## src/rtl/tsbus_pkg.sv

```systemverilog
// Shared types and helpers for the tri-state bus port controller.
//   state_e : port FSM states
//   clog2   : ceiling log2 with a floor of 1, used for counter and pointer widths
package tsbus_pkg;

    typedef enum logic [1:0] {
        StIdle   = 2'd0,
        StTurnTx = 2'd1,
        StDrive  = 2'd2,
        StTurnRx = 2'd3
    } state_e;

    // Never returns 0 so a one-value range still gets a legal 1-bit vector.
    function automatic int unsigned clog2(input int unsigned value);
        int unsigned res;
        res = 0;
        for (int unsigned i = 0; i < 32; i++) begin
            if ((64'd1 << res) < 64'(value)) begin
                res = res + 1;
            end
        end
        if (res == 0) begin
            res = 1;
        end
        return res;
    endfunction

endpackage

```

## src/rtl/tsbus_rx_fifo.sv

```systemverilog
// Receive FIFO for beats captured from the far end of the bus.
//   clk_i, rst_ni : clock, asynchronous active-low reset
//   push_i/data_i : write request and beat; ignored when full unless pop_i is also set
//   pop_i         : read request; ignored when empty
//   data_o        : head entry (0 after reset)
//   full_o/empty_o: occupancy flags
module tsbus_rx_fifo
    import tsbus_pkg::*;
#(
    parameter int unsigned W     = 8,
    parameter int unsigned DEPTH = 4
) (
    input  logic         clk_i,
    input  logic         rst_ni,
    input  logic         push_i,
    input  logic [W-1:0] data_i,
    input  logic         pop_i,
    output logic [W-1:0] data_o,
    output logic         full_o,
    output logic         empty_o
);

    localparam int unsigned AW     = clog2(DEPTH);
    localparam logic [AW:0] PtrOne = (AW + 1)'(1);

    // One extra pointer bit distinguishes full from empty when the indices match.
    logic [AW:0]  wr_ptr_q, wr_ptr_d;
    logic [AW:0]  rd_ptr_q, rd_ptr_d;
    logic [W-1:0] mem_q [DEPTH];
    logic         wr_en;
    logic         rd_en;

    assign full_o  = (wr_ptr_q[AW] != rd_ptr_q[AW]) &&
                     (wr_ptr_q[AW-1:0] == rd_ptr_q[AW-1:0]);
    assign empty_o = (wr_ptr_q == rd_ptr_q);
    assign data_o  = mem_q[rd_ptr_q[AW-1:0]];

    // A pop in the same cycle frees the slot, so a full FIFO may still accept.
    assign wr_en = push_i && (!full_o || pop_i);
    assign rd_en = pop_i && !empty_o;

    always_comb begin
        wr_ptr_d = wr_ptr_q;
        rd_ptr_d = rd_ptr_q;
        if (wr_en) begin
            wr_ptr_d = wr_ptr_q + PtrOne;
        end
        if (rd_en) begin
            rd_ptr_d = rd_ptr_q + PtrOne;
        end
    end

    always_ff @(posedge clk_i or negedge rst_ni) begin
        if (!rst_ni) begin
            wr_ptr_q <= '0;
            rd_ptr_q <= '0;
            for (int i = 0; i < int'(DEPTH); i++) begin
                mem_q[i] <= '0;
            end
        end else begin
            wr_ptr_q <= wr_ptr_d;
            rd_ptr_q <= rd_ptr_d;
            if (wr_en) begin
                mem_q[wr_ptr_q[AW-1:0]] <= data_i;
            end
        end
    end

endmodule

```

## src/rtl/tsbus_port_ctrl.sv

```systemverilog
// Controller for one end of a shared half-duplex tri-state bus built from bus-switch cells.
// Drives the cell enable and launch values, enforces turnaround gaps around every drive
// window and captures far-end beats into a receive FIFO.
//   clk_i, rst_ni              : clock, asynchronous active-low reset
//   bus_in_i, bus_vld_in_i     : resolved bus data / strobe from the pads
//   bus_out_o, bus_vld_out_o   : launched data / strobe (registered)
//   bus_oe_o                   : enable for all bus-switch cells (registered)
//   tx_req_i, tx_data_i        : core transmit request and beat
//   tx_ack_o                   : beat consumed this cycle (combinational)
//   rx_data_o, rx_vld_o        : receive FIFO head / non-empty
//   rx_rdy_i                   : core pops head when rx_vld_o && rx_rdy_i
//   rx_ovf_o                   : sticky, a captured beat was dropped
module tsbus_port_ctrl
    import tsbus_pkg::*;
#(
    parameter int unsigned W     = 8,
    parameter int unsigned DEPTH = 4,
    parameter int unsigned TURN  = 2
) (
    input  logic         clk_i,
    input  logic         rst_ni,
    input  logic [W-1:0] bus_in_i,
    input  logic         bus_vld_in_i,
    output logic [W-1:0] bus_out_o,
    output logic         bus_vld_out_o,
    output logic         bus_oe_o,
    input  logic         tx_req_i,
    input  logic [W-1:0] tx_data_i,
    output logic         tx_ack_o,
    output logic [W-1:0] rx_data_o,
    output logic         rx_vld_o,
    input  logic         rx_rdy_i,
    output logic         rx_ovf_o
);

    localparam int unsigned   CW      = clog2(TURN);
    localparam logic [CW-1:0] CntLast = CW'(TURN - 1);
    localparam logic [CW-1:0] CntOne  = CW'(1);

    state_e       state_q, state_d;
    logic [CW-1:0] cnt_q, cnt_d;
    logic         bus_oe_q, bus_oe_d;
    logic         bus_vld_out_q, bus_vld_out_d;
    logic [W-1:0] bus_out_q, bus_out_d;
    logic         rx_ovf_q, rx_ovf_d;
    logic         tx_ack;

    logic         rx_push;
    logic         rx_pop;
    logic         rx_full;
    logic         rx_empty;

    always_comb begin
        state_d = state_q;
        cnt_d   = cnt_q;
        tx_ack  = 1'b0;
        unique case (state_q)
            StIdle: begin
                if (tx_req_i && !bus_vld_in_i) begin
                    state_d = StTurnTx;
                    cnt_d   = '0;
                end
            end
            StTurnTx: begin
                // Far end started driving: yield, keep the request pending.
                if (bus_vld_in_i) begin
                    state_d = StIdle;
                end else if (cnt_q == CntLast) begin
                    state_d = StDrive;
                end else begin
                    cnt_d = cnt_q + CntOne;
                end
            end
            StDrive: begin
                if (tx_req_i) begin
                    tx_ack = 1'b1;
                end else begin
                    state_d = StTurnRx;
                    cnt_d   = '0;
                end
            end
            StTurnRx: begin
                if (cnt_q == CntLast) begin
                    state_d = StIdle;
                end else begin
                    cnt_d = cnt_q + CntOne;
                end
            end
            default: begin
                state_d = StIdle;
            end
        endcase

        // Enable follows the drive window: rises on entry, falls on the release edge.
        bus_oe_d      = (state_d == StDrive);
        bus_vld_out_d = tx_ack;
        bus_out_d     = tx_ack ? tx_data_i : bus_out_q;
    end

    // Own strobe echoes back while driving, so capture is suppressed in StDrive.
    assign rx_push = bus_vld_in_i && (state_q != StDrive);
    assign rx_pop  = !rx_empty && rx_rdy_i;

    always_comb begin
        rx_ovf_d = rx_ovf_q;
        if (rx_push && rx_full && !rx_pop) begin
            rx_ovf_d = 1'b1;
        end
    end

    always_ff @(posedge clk_i or negedge rst_ni) begin
        if (!rst_ni) begin
            state_q       <= StIdle;
            cnt_q         <= '0;
            bus_oe_q      <= 1'b0;
            bus_vld_out_q <= 1'b0;
            bus_out_q     <= '0;
            rx_ovf_q      <= 1'b0;
        end else begin
            state_q       <= state_d;
            cnt_q         <= cnt_d;
            bus_oe_q      <= bus_oe_d;
            bus_vld_out_q <= bus_vld_out_d;
            bus_out_q     <= bus_out_d;
            rx_ovf_q      <= rx_ovf_d;
        end
    end

    tsbus_rx_fifo #(
        .W     (W),
        .DEPTH (DEPTH)
    ) u_rx_fifo (
        .clk_i   (clk_i),
        .rst_ni  (rst_ni),
        .push_i  (rx_push),
        .data_i  (bus_in_i),
        .pop_i   (rx_pop),
        .data_o  (rx_data_o),
        .full_o  (rx_full),
        .empty_o (rx_empty)
    );

    assign bus_oe_o      = bus_oe_q;
    assign bus_vld_out_o = bus_vld_out_q;
    assign bus_out_o     = bus_out_q;
    assign tx_ack_o      = tx_ack;
    assign rx_vld_o      = !rx_empty;
    assign rx_ovf_o      = rx_ovf_q;

endmodule
```

## config.mk

```make
export PLATFORM = asap7
export DESIGN_NAME = tsbus_port_ctrl
export DESIGN_NICKNAME = d
export VERILOG_FILES = /design/src/rtl/tsbus_pkg.sv /design/src/rtl/tsbus_rx_fifo.sv /design/src/rtl/tsbus_port_ctrl.sv
export SDC_FILE = /design/constraint.sdc
export NUM_CORES = 1
export LEC_CHECK = 0
export ABC_AREA = 0
export BUFFER_PORTS_ARGS = -buffer_cell BUFx4_ASAP7_75t_R
export CAP_MARGIN = 20
export CELL_PAD_IN_SITES_DETAIL_PLACEMENT = 1
export CELL_PAD_IN_SITES_GLOBAL_PLACEMENT = 2
export CORE_ASPECT_RATIO = 1.25
export CORE_UTILIZATION = 42
export CORNER = BC
export DETAILED_ROUTE_END_ITERATION = 10
export PLACE_DENSITY_LB_ADDON = 0.1
export SLEW_MARGIN = 20
export SYNTH_ARGS = -nofsm -noshare
export SYNTH_HDL_FRONTEND = slang
export SYNTH_SLANG_ARGS = --single-unit
```

## constraint.sdc

```tcl
# times in ps, capacitances in fF
create_clock -name clk_i -period 490 [get_ports clk_i]
set_input_delay 98 -clock clk_i [delete_from_list [all_inputs] [get_ports clk_i]]
set_output_delay 98 -clock clk_i [all_outputs]
set_load 0.5 [all_outputs]
```

# [Yosys cells after proc, flatten, opt, wreduce, memory -nomap -nowiden]
# Index checks and enable logic that the tools add are counted.
[totals] ramBits=0 word_cells=66 mem_bits_ro=0 latchBits=0 mem_count=0 regBits=52
[classes] n_eq_ne=11 n_bitwise=2 addsub=3 n_mul=0 reduce_logical=16 mux=19 div=0 shift=0 order_cmp=3
[op_table] op="32-bit bitwise mux" n=1
[op_table] op="8-bit 2-to-1 mux" n=3
[op_table] op="8-bit binary-select mux with 2-bit select" n=1
[op_table] op="8-bit demux with 2-bit select" n=1
[op_table] op="2-bit 2-to-1 mux" n=5
[op_table] op="1-bit logical AND" n=9
[op_table] op="2-bit inequality test, second input constant" n=4
[op_table] op="2-bit case mux with 4 select lines" n=1
[op_table] op="3-bit by 1-bit adder with 3-bit output, second input constant" n=2
[op_table] op="2-bit equality test, second input constant" n=3
[op_table] op="3-bit >= comparator, second input constant" n=2
[op_table] op="1-bit 2-to-1 mux" n=6
[op_table] op="2-bit inverter with 3-bit output" n=2
[op_table] op="1-bit logical NOT" n=4
[op_table] op="1-bit case mux with 4 select lines" n=1
[op_table] op="3-bit equality test" n=1
[op_table] op="3-bit by 1-bit less-than comparator with 1-bit output, second input constant" n=1
[op_table] op="3-bit AND reduction" n=1
[op_table] op="2-bit by 1-bit equality test with 1-bit output, second input constant" n=1
[op_table] op="2-bit equality test" n=1
[op_table] op="2-bit logical NOT" n=1
[op_table] op="1-bit adder, second input constant" n=1
[op_table] op="1-bit logical OR" n=1
[op_table] op="1-bit inequality test" n=1

# [Depth between registers and ports, before layout]
# Gate-level depths: netlist of run 1.
[logic_depth] word_depth=6 mapped_depth=7 mapped_depth_nobuf=4

# [Hierarchy]
# From an unflattened synthesis of run 1, not the netlist that was laid out.
[unflattened] cells_unflattened=294 hier_area_um2=41.014
[modules_own_cells] mod="tsbus_rx_fifo" instances=1 area_per_inst_um2=31.347 cells_each=227
[modules_own_cells] mod="tsbus_port_ctrl" instances=1 area_per_inst_um2=9.667 cells_each=67

# [Worst setup path after synthesis of run 1]
# OpenSTA, ideal clock, no wires.
[synth_path] path_kind="input -> output" startpoint="in tx_req_i" endpoint="out tx_ack_o" path_slack_ps=230.9 arrival_time_ps=161.1 required_time_ps=392.0 cell_stages=3 path_cell_list="AND3x1 -> BUFx2 -> BUFx3"
[synth_between] elab_chain_cells=2
[synth_rtl] element="from (decl)" line_no="tsbus_port_ctrl.sv:27" source="input logic tx_req_i,"
[synth_rtl] element="1-bit 2-to-1 mux" line_no="tsbus_port_ctrl.sv:75" source="if (tx_req_i) begin"
[synth_rtl] element="1-bit 2-to-1 mux" line_no="tsbus_port_ctrl.sv:57" source="unique case (state_q)"
[synth_rtl] element="to (decl)" line_no="tsbus_port_ctrl.sv:29" source="output logic tx_ack_o,"
# Every way passes these cells.

# [Final worst setup path of run 1]
[layout_path] startpoint="reg u_rx_fifo.rd_ptr_q[1]" endpoint="out rx_data_o[1]"
[layout_between] elab_chain_cells=4
[layout_rtl] element="from (decl)" line_no="tsbus_rx_fifo.sv:28" source="logic [AW:0] rd_ptr_q, rd_ptr_d;"
[layout_rtl] element="from (signal assigned)" line_no="tsbus_rx_fifo.sv:62" source="rd_ptr_q <= rd_ptr_d;"
[layout_rtl] element="2-bit inverter with 3-bit output (implied by the code)" line_no="tsbus_rx_fifo.sv:36" source="assign data_o = mem_q[rd_ptr_q[AW-1:0]];"
[layout_rtl] element="8-bit binary-select mux with 2-bit select" line_no="tsbus_rx_fifo.sv:36"
[layout_rtl] element="8-bit 2-to-1 mux (implied by the code) (2 in a row)" line_no="tsbus_rx_fifo.sv:36"
[layout_rtl] element="to (decl)" line_no="tsbus_port_ctrl.sv:30" source="output logic [W-1:0] rx_data_o,"
# Every way passes these cells. The select of a mux whose other input is x is not followed.

==> reports/qor.csv, run 1 <==
metric;value;unit
status;completed;
ios;42;
grt_max_degree;53;
finalNetCount;385;
fin_skew;2.34;ps
crit_buf_inv;2;
ys_async_sr_fraction;100;%
ys_top_cells_by_area;DFFASRHQNx1, AO21x1, INVx1, NOR2x1, AND4x1;
stdcell_count;445;
grt_pass1_wl;1320;µm
p_int;0.000579;W
cts_buffers;5;
ir_drop;4.49;mV
clkPwrFrac;12.5;%
place.gp.congestion;0.525;
power;0.000896;W
cts_sinks;52;
tightest_slew;136;ps
h-tree-depth;2;
numPlacedInstances;437;
p_leak;22.2;nW
slew_headroom;57.4;%
m3_length;415;µm
finalSetupTns;0;ps
ant_nets;0;
drt-initial-drc-count;36;
die_h;12.9;µm
final_cell_area;48.3;µm²
netlist_instances;284;
core_area;93.9;µm²
dpl_cell_area;47.2;µm²
end_kind;primary output;
synth.largest_area_cell;DFFASRHQNx1;
cp.required;392;ps
power_density;18500;mW/mm²
r2r_setup_slack;190;ps
cts_setup_buffers;0;
grt_usage;7.56;%
yosysTopAreaCellShare;49.0;%
cts.reportedPaths.clkPinSlew;22;ps
slew_violations;0;
critPathTopFamily;flip-flops;
drt_pass1_iterations;3;
pre_cts_slack;177;ps
critPathMaxStageDelay;87;ps
wl_m2;306;µm
clock-root-buffer;BUFx4;
ys_warn_count;1;
synth_ff_type;DFFASRHQNx1;
fp.dieArea;139;µm²
post-route-drc-count;0;
cp_cell_sequence;BUFx3 > NAND2x1 > OA211x2 > AO21x1 > BUFx4;
clock_latency;43;ps
die_w;10.8;µm
rsz0062_at_grt;no;
n_antenna_cell;0;
cap_violations;0;
max_freq;2850;MHz
switching_share;35.4;%
row_count;40;
finalCritPeriodShare;71.5;%
cp_slowest_cell;DFFASRHQNx1;
mostFrequentLayoutCells;DFFASRHQNx1, TIEHIx1, INVx1;
tritoncts;built;
power.switching;0.000318;W
ys_ff_latch;52;
arrival;252;ps
layout_setup_ws;140;ps
via_count;2719;
path_class;reg -> out;
synth_seq_area_share;49.0;%
report.final.hold_viol_count;0;
critPathMaxFanout;20;
finalWirelength;806;µm
min-delay-path-class;reg -> reg;
wl_per_cell;1.81;µm
grt_pass1_vias;2798;
fillers;644;
start_kind;flip-flop;
io_buffers;41;
setup_viol;0;
seqPwrFrac;37.8;%
cts_resized;0;
final_layout_size_suffix_gt1_share;24.9;%
syn_area;40.2;µm²
hold_buffers;0;
fin_crit;350;ps
dp_hpwl;542;µm
synth_cell_types;28;
clockBufferDepth;2;
combinationalPowerShare;49.7;%
grt_overflow_total;0;
dr_wl_m4;52;µm
start_util;42.8;%
viasPerCell;6.11;
syn_to_final_growth;20.2;%
syn_area_per_cell;0.142;µm²
-- worst reg2reg max path, delay by kind of cell (launching register included) --
family	cells	stage delay, ps
XOR/XNOR	1	38
AND/OR/NAND/NOR	2	138
flip-flops	1	87
AO/OA/AOI/OAI	1	24
-- worst paths after layout --
check                      depth (start not counted)                   from             endpoint
min                                                1               rx_ovf_o             rx_ovf_o
max reg2reg                                        4  u_rx_fifo.rd_ptr_q[1]  u_rx_fifo.mem_q[19]
min reg2reg                                        1               rx_ovf_o             rx_ovf_o
max                                                5  u_rx_fifo.rd_ptr_q[1]         rx_data_o[1]
max in group asynchronous                          1                 rst_ni         bus_out_o[2]
min in group asynchronous                          1                 rst_ni  u_rx_fifo.mem_q[26]
-- through the flow --
stage	hold slack (ps)	util, %
after global routing	39.1	51.5
after detailed placement	37.7	50.2
after global placement	37.3	50.2
after CTS	38.0	51.5
final	38.4	51.5
after floorplan	35.9	-
-- state kept, by name (all words and copies together) (netlist names) --
name / flops
u_rx_fifo.wr_ptr_q: 3
bus_vld_out_o: 1
cnt_q: 1
bus_oe_o: 1
state_q: 2
rx_ovf_o: 1
bus_out_o: 8
u_rx_fifo.mem_q: 32
u_rx_fifo.rd_ptr_q: 3
-- synth_stat cells (2+ instances only) --
cell type	instances
AOI21x1	7
OA21x2	2
AND4x1	17
BUFx2	12
AND3x1	19
XNOR2x2	3
DFFASRHQNx1	52
BUFx6f	2
XOR2x2	4
AND2x2	3
AO21x1	42
NOR2x1	20
NAND3x2	2
NAND2x1	8
BUFx3	5
INVx1	51
NAND2x2	2
OA211x2	11
AO21x2	13
-- area by class of cell --
type,count,area (µm²),share of cell area (%)
multi-input cells,160,16.4,33.8
clock buffers,8,1.15,2.38
flip-flops and latches,52,19.7,40.8
repair buffers,42,4.27,8.84
well taps,80,2.33,4.83
inverters,51,2.23,4.62
tie cells,52,2.27,4.71
-- kinds of logic (layout without fill, tap and decap cells) --
group	Yosys count	after routing	share of synthesized area, %
AO/OA/AOI/OAI	78	78	19.3
AND/OR/NAND/NOR	74	74	18.1
buffers and inverters	71	101	10.2
flip-flops	52	52	49.0
XOR/XNOR	8	8	3.23
other	1	52	0.109
-- power groups by stage --
stage / Sequential (W) / Combinational, W / Clock (W)
final: 0.000339 / 0.000446 / 0.000112
after CTS: 0.000340 / 0.000448 / 0.000114
after floorplan: 0.000312 / 0.000389 / 0
after global routing: 0.000345 / 0.000469 / 0.000119
after global placement: 0.000344 / 0.000444 / 0
after detailed placement: 0.000345 / 0.000447 / 0
-- routing by layer --
layer | vias up | track usage [%] | share of wire, %
M5 | 0 | 2.33 | 3.8
M1 | 1035 | - | -
M3 | 111 | 16.3 | 51
M2 | 1541 | 16.1 | 38
M7 | - | 0 | 0
M4 | 32 | 2.11 | 6.5
M6 | 0 | 0 | 0
No activity file was read; power rests on OpenSTA's default activity.
==> run 2: changes to the inputs <==
Settings changed: CORE_UTILIZATION 42 to 35.
Clock period 490 ps to 310 ps, I/O delays scaled along.
==> run 2 against run 1 <==
Effect of this change: setup slack worse by 130 ps; sequential share of layout area is 0.41 points lower; sequential cell count unchanged; final area increased by 1.0%; first-iteration DRC count increased by 130%; largest power group unchanged; highest routed layer unchanged.
==> reports/qor.csv, run 2 (same netlist as run 1, synthesis figures left out) <==
metric;value;unit
finalCritPeriodShare;96.5;%
critPathMaxFanout;11;
mostFrequentLayoutCells;DFFASRHQNx1, TIEHIx1, INVx1;
p_leak;22.5;nW
power.switching;0.000506;W
slew_violations;0;
arrival;237;ps
dp_hpwl;582;µm
cts_sinks;52;
final_layout_size_suffix_gt1_share;25.5;%
top_layer_used;M5;
clkPwrFrac;12.6;%
grt_pass1_wl;1370;µm
clock_latency;44;ps
power;0.00143;W
ir_drop;6.38;mV
path_class;reg -> out;
fp.dieArea;162;µm²
die_h;14.0;µm
drt-initial-drc-count;84;
tightest_slew;105;ps
tritoncts;built;
report.final.hold_viol_count;0;
cap_violations;0;
start_util;35.4;%
top_register;u_rx_fifo.mem_q;
fillers;741;
core_area;114;µm²
ant_nets;0;
cts_resized;0;
status;completed;
ios;42;
fin_crit;299;ps
numPlacedInstances;448;
fin_skew;2.62;ps
seqPwrFrac;35.6;%
cts.reportedPaths.clkPinSlew;22;ps
switching_share;35.5;%
combinationalPowerShare;51.8;%
cts_buffers;5;
finalSetupTns;0;ps
regArea;19.7;µm²
end_kind;primary output;
grt_max_degree;53;
grt_pass1_vias;2651;
cts_setup_buffers;0;
largest_reg_flops;32;
dr_wl_m4;39;µm
io_buffers;41;
multiInputGateArea;16.4;µm²
power_density;29200;mW/mm²
setup_viol;0;
m3_length;437;µm
critPathMaxStageDelay;71;ps
finalNetCount;388;
hold_buffers;0;
syn_to_final_growth;21.4;%
wl_per_cell;1.87;µm
max_freq;3340;MHz
drt_pass1_iterations;3;
via_count;2698;
clock-root-buffer;BUFx4;
die_w;11.6;µm
viasPerCell;5.92;
cp_cell_sequence;INVx1 > OA211x2 > AO21x1 > BUFx4;
stdcell_count;456;
slew_headroom;67.1;%
rsz0062_at_grt;no;
finalWirelength;852;µm
start_kind;flip-flop;
p_int;0.000919;W
h-tree-depth;2;
min-delay-path-class;in -> async;
n_antenna_cell;0;
cp.required;248;ps
grt_overflow_total;0;
cp_slowest_cell;DFFASRHQNx1;
clockBufferDepth;2;
post-route-drc-count;0;
grt_usage;6.71;%
place.gp.congestion;0.512;
wl_m2;347;µm
row_count;44;
-- run 2: changes by cell type in the layout (fill, tap and decap cells not counted) --
cell,before,now
BUFx3,1,4
-- run 2: layout make-up --
class                           instances  area share [%]
Inverter                               51            4.57
Timing Repair Buffer                   45            9.29
Sequential cell                        52            40.4
Multi-Input combinational cell        160            33.5
Clock buffer                            8            2.36
Tap cell                               88            5.26
Tie cell                               52            4.66
-- run 2: worst paths after layout --
check,from,endpoint,depth (start not counted),slack (ps)
max,u_rx_fifo.rd_ptr_q[0],rx_data_o[3],4,11
min,rst_ni,bus_out_o[6],1,31
max reg2reg,u_rx_fifo.rd_ptr_q[0],u_rx_fifo.mem_q[21],5,57
min reg2reg,rx_ovf_o,rx_ovf_o,1,37
max in group asynchronous,rst_ni,u_rx_fifo.mem_q[6],1,251
min in group clk_i,tx_data_i[3],bus_out_o[3],2,33
-- run 2: critical path, delay by kind of cell, from the launching register on --
| kind | cells | cell delay, ps |
|---|---|---|
| buf+inv | 2 | 59 |
| flops | 1 | 71 |
| compound gates | 2 | 60 |
-- run 2: power by group through the flow --
stage	sequential, W	combinational [W]	clock (W)
finish	0.000508	0.000739	0.000179
detailed placement	0.000518	0.000744	0
CTS	0.000510	0.000745	0.000183
global route	0.000517	0.000777	0.000190
floorplan	0.000493	0.000616	0
global placement	0.000517	0.000741	0
-- run 2: metal layers --
layer / vias up / global-route usage (%)
M7: - / 0
M6: 0 / 0
M5: 0 / 1.94
M4: 30 / 1.92
M3: 85 / 14.3
M2: 1542 / 14.5
M1: 1041 / -
-- run 2: per-stage QoR --
| stage | utilization (%) | cell area (µm²) | setup slack, ps | hold slack, ps |
|---|---|---|---|---|
| after floorplan | - | 42.4 | 116 | 35.9 |
| after CTS | 43.0 | 48.8 | 9.28 | 32.6 |
| after detailed placement | 42.0 | 47.7 | 60.1 | 37.8 |
| final | 43.0 | 48.8 | 11.0 | 31.2 |
| after global placement | 42.0 | 47.7 | 63.8 | 37.8 |
| after global routing | 43.0 | 48.8 | 1.45 | 30.8 |
==> run 3: changes to the inputs <==
Settings changed: CORE_UTILIZATION 35 to 36, CTS_BUF_LIST from default to BUFx2_ASAP7_75t_R.
==> run 3 against run 2 <==
Effect of this change: fmax rose by 9.2%; total power fell by 4.2%; setup slack better by 25 ps; clock power down 39%; highest routed layer unchanged; clock-buffer cell count fell by 3; sequential power fell by 0.8%.
==> reports/qor.csv, run 3 (same netlist as run 1, synthesis figures left out) <==
metric;value;unit
syn_to_final_growth;20.4;%
grt_pass1_vias;2685;
n_antenna_cell;0;
status;completed;
power_density;28200;mW/mm²
ant_nets;0;
mostFrequentLayoutCells;DFFASRHQNx1, TIEHIx1, INVx1;
io_buffers;41;
tightest_slew;110;ps
finalWirelength;836;µm
die_w;11.5;µm
arrival;212;ps
drt_pass1_iterations;3;
rsz0062_at_grt;no;
dpl_cell_area;47.6;µm²
report.final.hold_viol_count;0;
layout_setup_ws;36.2;ps
die_h;13.8;µm
grt_max_degree;53;
ios;42;
start_kind;flip-flop;
core_area;109;µm²
post-route-drc-count;0;
largest_reg_flops;32;
grt_overflow_total;0;
clockBufferDepth;2;
drt-initial-drc-count;82;
row_count;43;
ir_drop;7.73;mV
dp_hpwl;579;µm
cts.reportedPaths.clkPinSlew;36;ps
finalNetCount;391;
setup_viol;0;
via_count;2675;
end_kind;primary output;
finalCritPeriodShare;88.3;%
slew_headroom;65.5;%
viasPerCell;5.85;
tritoncts;built;
r2r-start;u_rx_fifo.rd_ptr_q[0];
numPlacedInstances;446;
cp.required;248;ps
critPathMaxFanout;34;
grt_usage;6.68;%
wl_m2;329;µm
h-tree-depth;2;
m3_length;436;µm
place.gp.congestion;0.525;
pre_cts_slack;60.8;ps
finalSetupTns;0;ps
stdcell_count;457;
clock_latency;43;ps
final_layout_size_suffix_gt1_share;26.1;%
fin_skew;3.53;ps
dr_wl_m4;39;µm
grt_pass1_wl;1350;µm
wl_per_cell;1.83;µm
cts_sinks;52;
fin_crit;274;ps
final_cell_area;48.4;µm²
start_util;36.9;%
max_freq;3650;MHz
worstSetupStartpoint;u_rx_fifo.rd_ptr_q[1];
path_class;reg -> out;
cts_buffers;5;
min-delay-path-class;in -> async;
p_leak;22.0;nW
clock-root-buffer;BUFx2;
top_register;u_rx_fifo.mem_q;
slew_violations;0;
fp.dieArea;158;µm²
cap_violations;0;
## run 3: cell count changes in the layout (fill, tap and decap cells not counted), sizes merged
cell | before | now
INV | 51 | 54
## run 3: critical path: stages (launching register included)
cell and delay, ps:
DFFASRHQNx1 49, BUFx3 41, NAND2x1 10, OA211x2 27, AO21x1 16, BUFx4 18
## run 3: final timing paths
path	to	slack, ps	cells after the start
min in group clk_i	bus_out_o[6]	33	2
hold reg to reg	rx_ovf_o	38	1
setup reg to reg	u_rx_fifo.mem_q[3]	64	5
hold / removal	u_rx_fifo.mem_q[30]	25	1
setup / recovery	rx_data_o[1]	36	5
max in group asynchronous	bus_vld_out_o	249	1
## run 3: final cells by class
class / instances / area (µm²)
flip-flops and latches: 52 / 19.7
inverters: 51 / 2.23
multi-input cells: 160 / 16.4
well taps: 86 / 2.51
repair buffers: 48 / 4.80
tie cells: 52 / 2.27
clock inverters: 3 / 0.190
fillers: 743 / 60.7
clock buffers: 5 / 0.365
## run 3: what timing repair did
action                                  CTS  global route
setup buffers                             0             3
endpoints found under the setup margin    0             1
hold buffers                              0             0
hold endpoints to repair                  0             0
gates resized for setup                   0             0
## run 3: layer usage
metal  up-vias  track usage (%)  share of wire, %
M7           -                0                 0
M6           0                0                 0
M5           0             2.19               3.7
M4          30             1.54               4.7
M3          89             14.5                52
M2        1509             14.2                39
M1        1047                -                 -
## run 3: where the power goes
group / leakage (nW) / internal (W) / switching [W] / total, W
sequential: 5.99 / 0.000417 / 0.0000876 / 0.000504
clock: 0.332 / 0.0000264 / 0.0000835 / 0.000110
combinational: 15.7 / 0.000414 / 0.000338 / 0.000752
## run 3: metrics by stage
stage,power [W],util [%],hold WS (ps)
6_report,0.00137,44.4,24.6
5_1_grt,0.00142,44.4,27.5
4_1_cts,0.00137,44.2,29.2
3_5_place_dp,0.00126,43.7,38.1
3_3_place_gp,0.00126,43.7,37.3
2_1_floorplan,0.00111,-,35.9
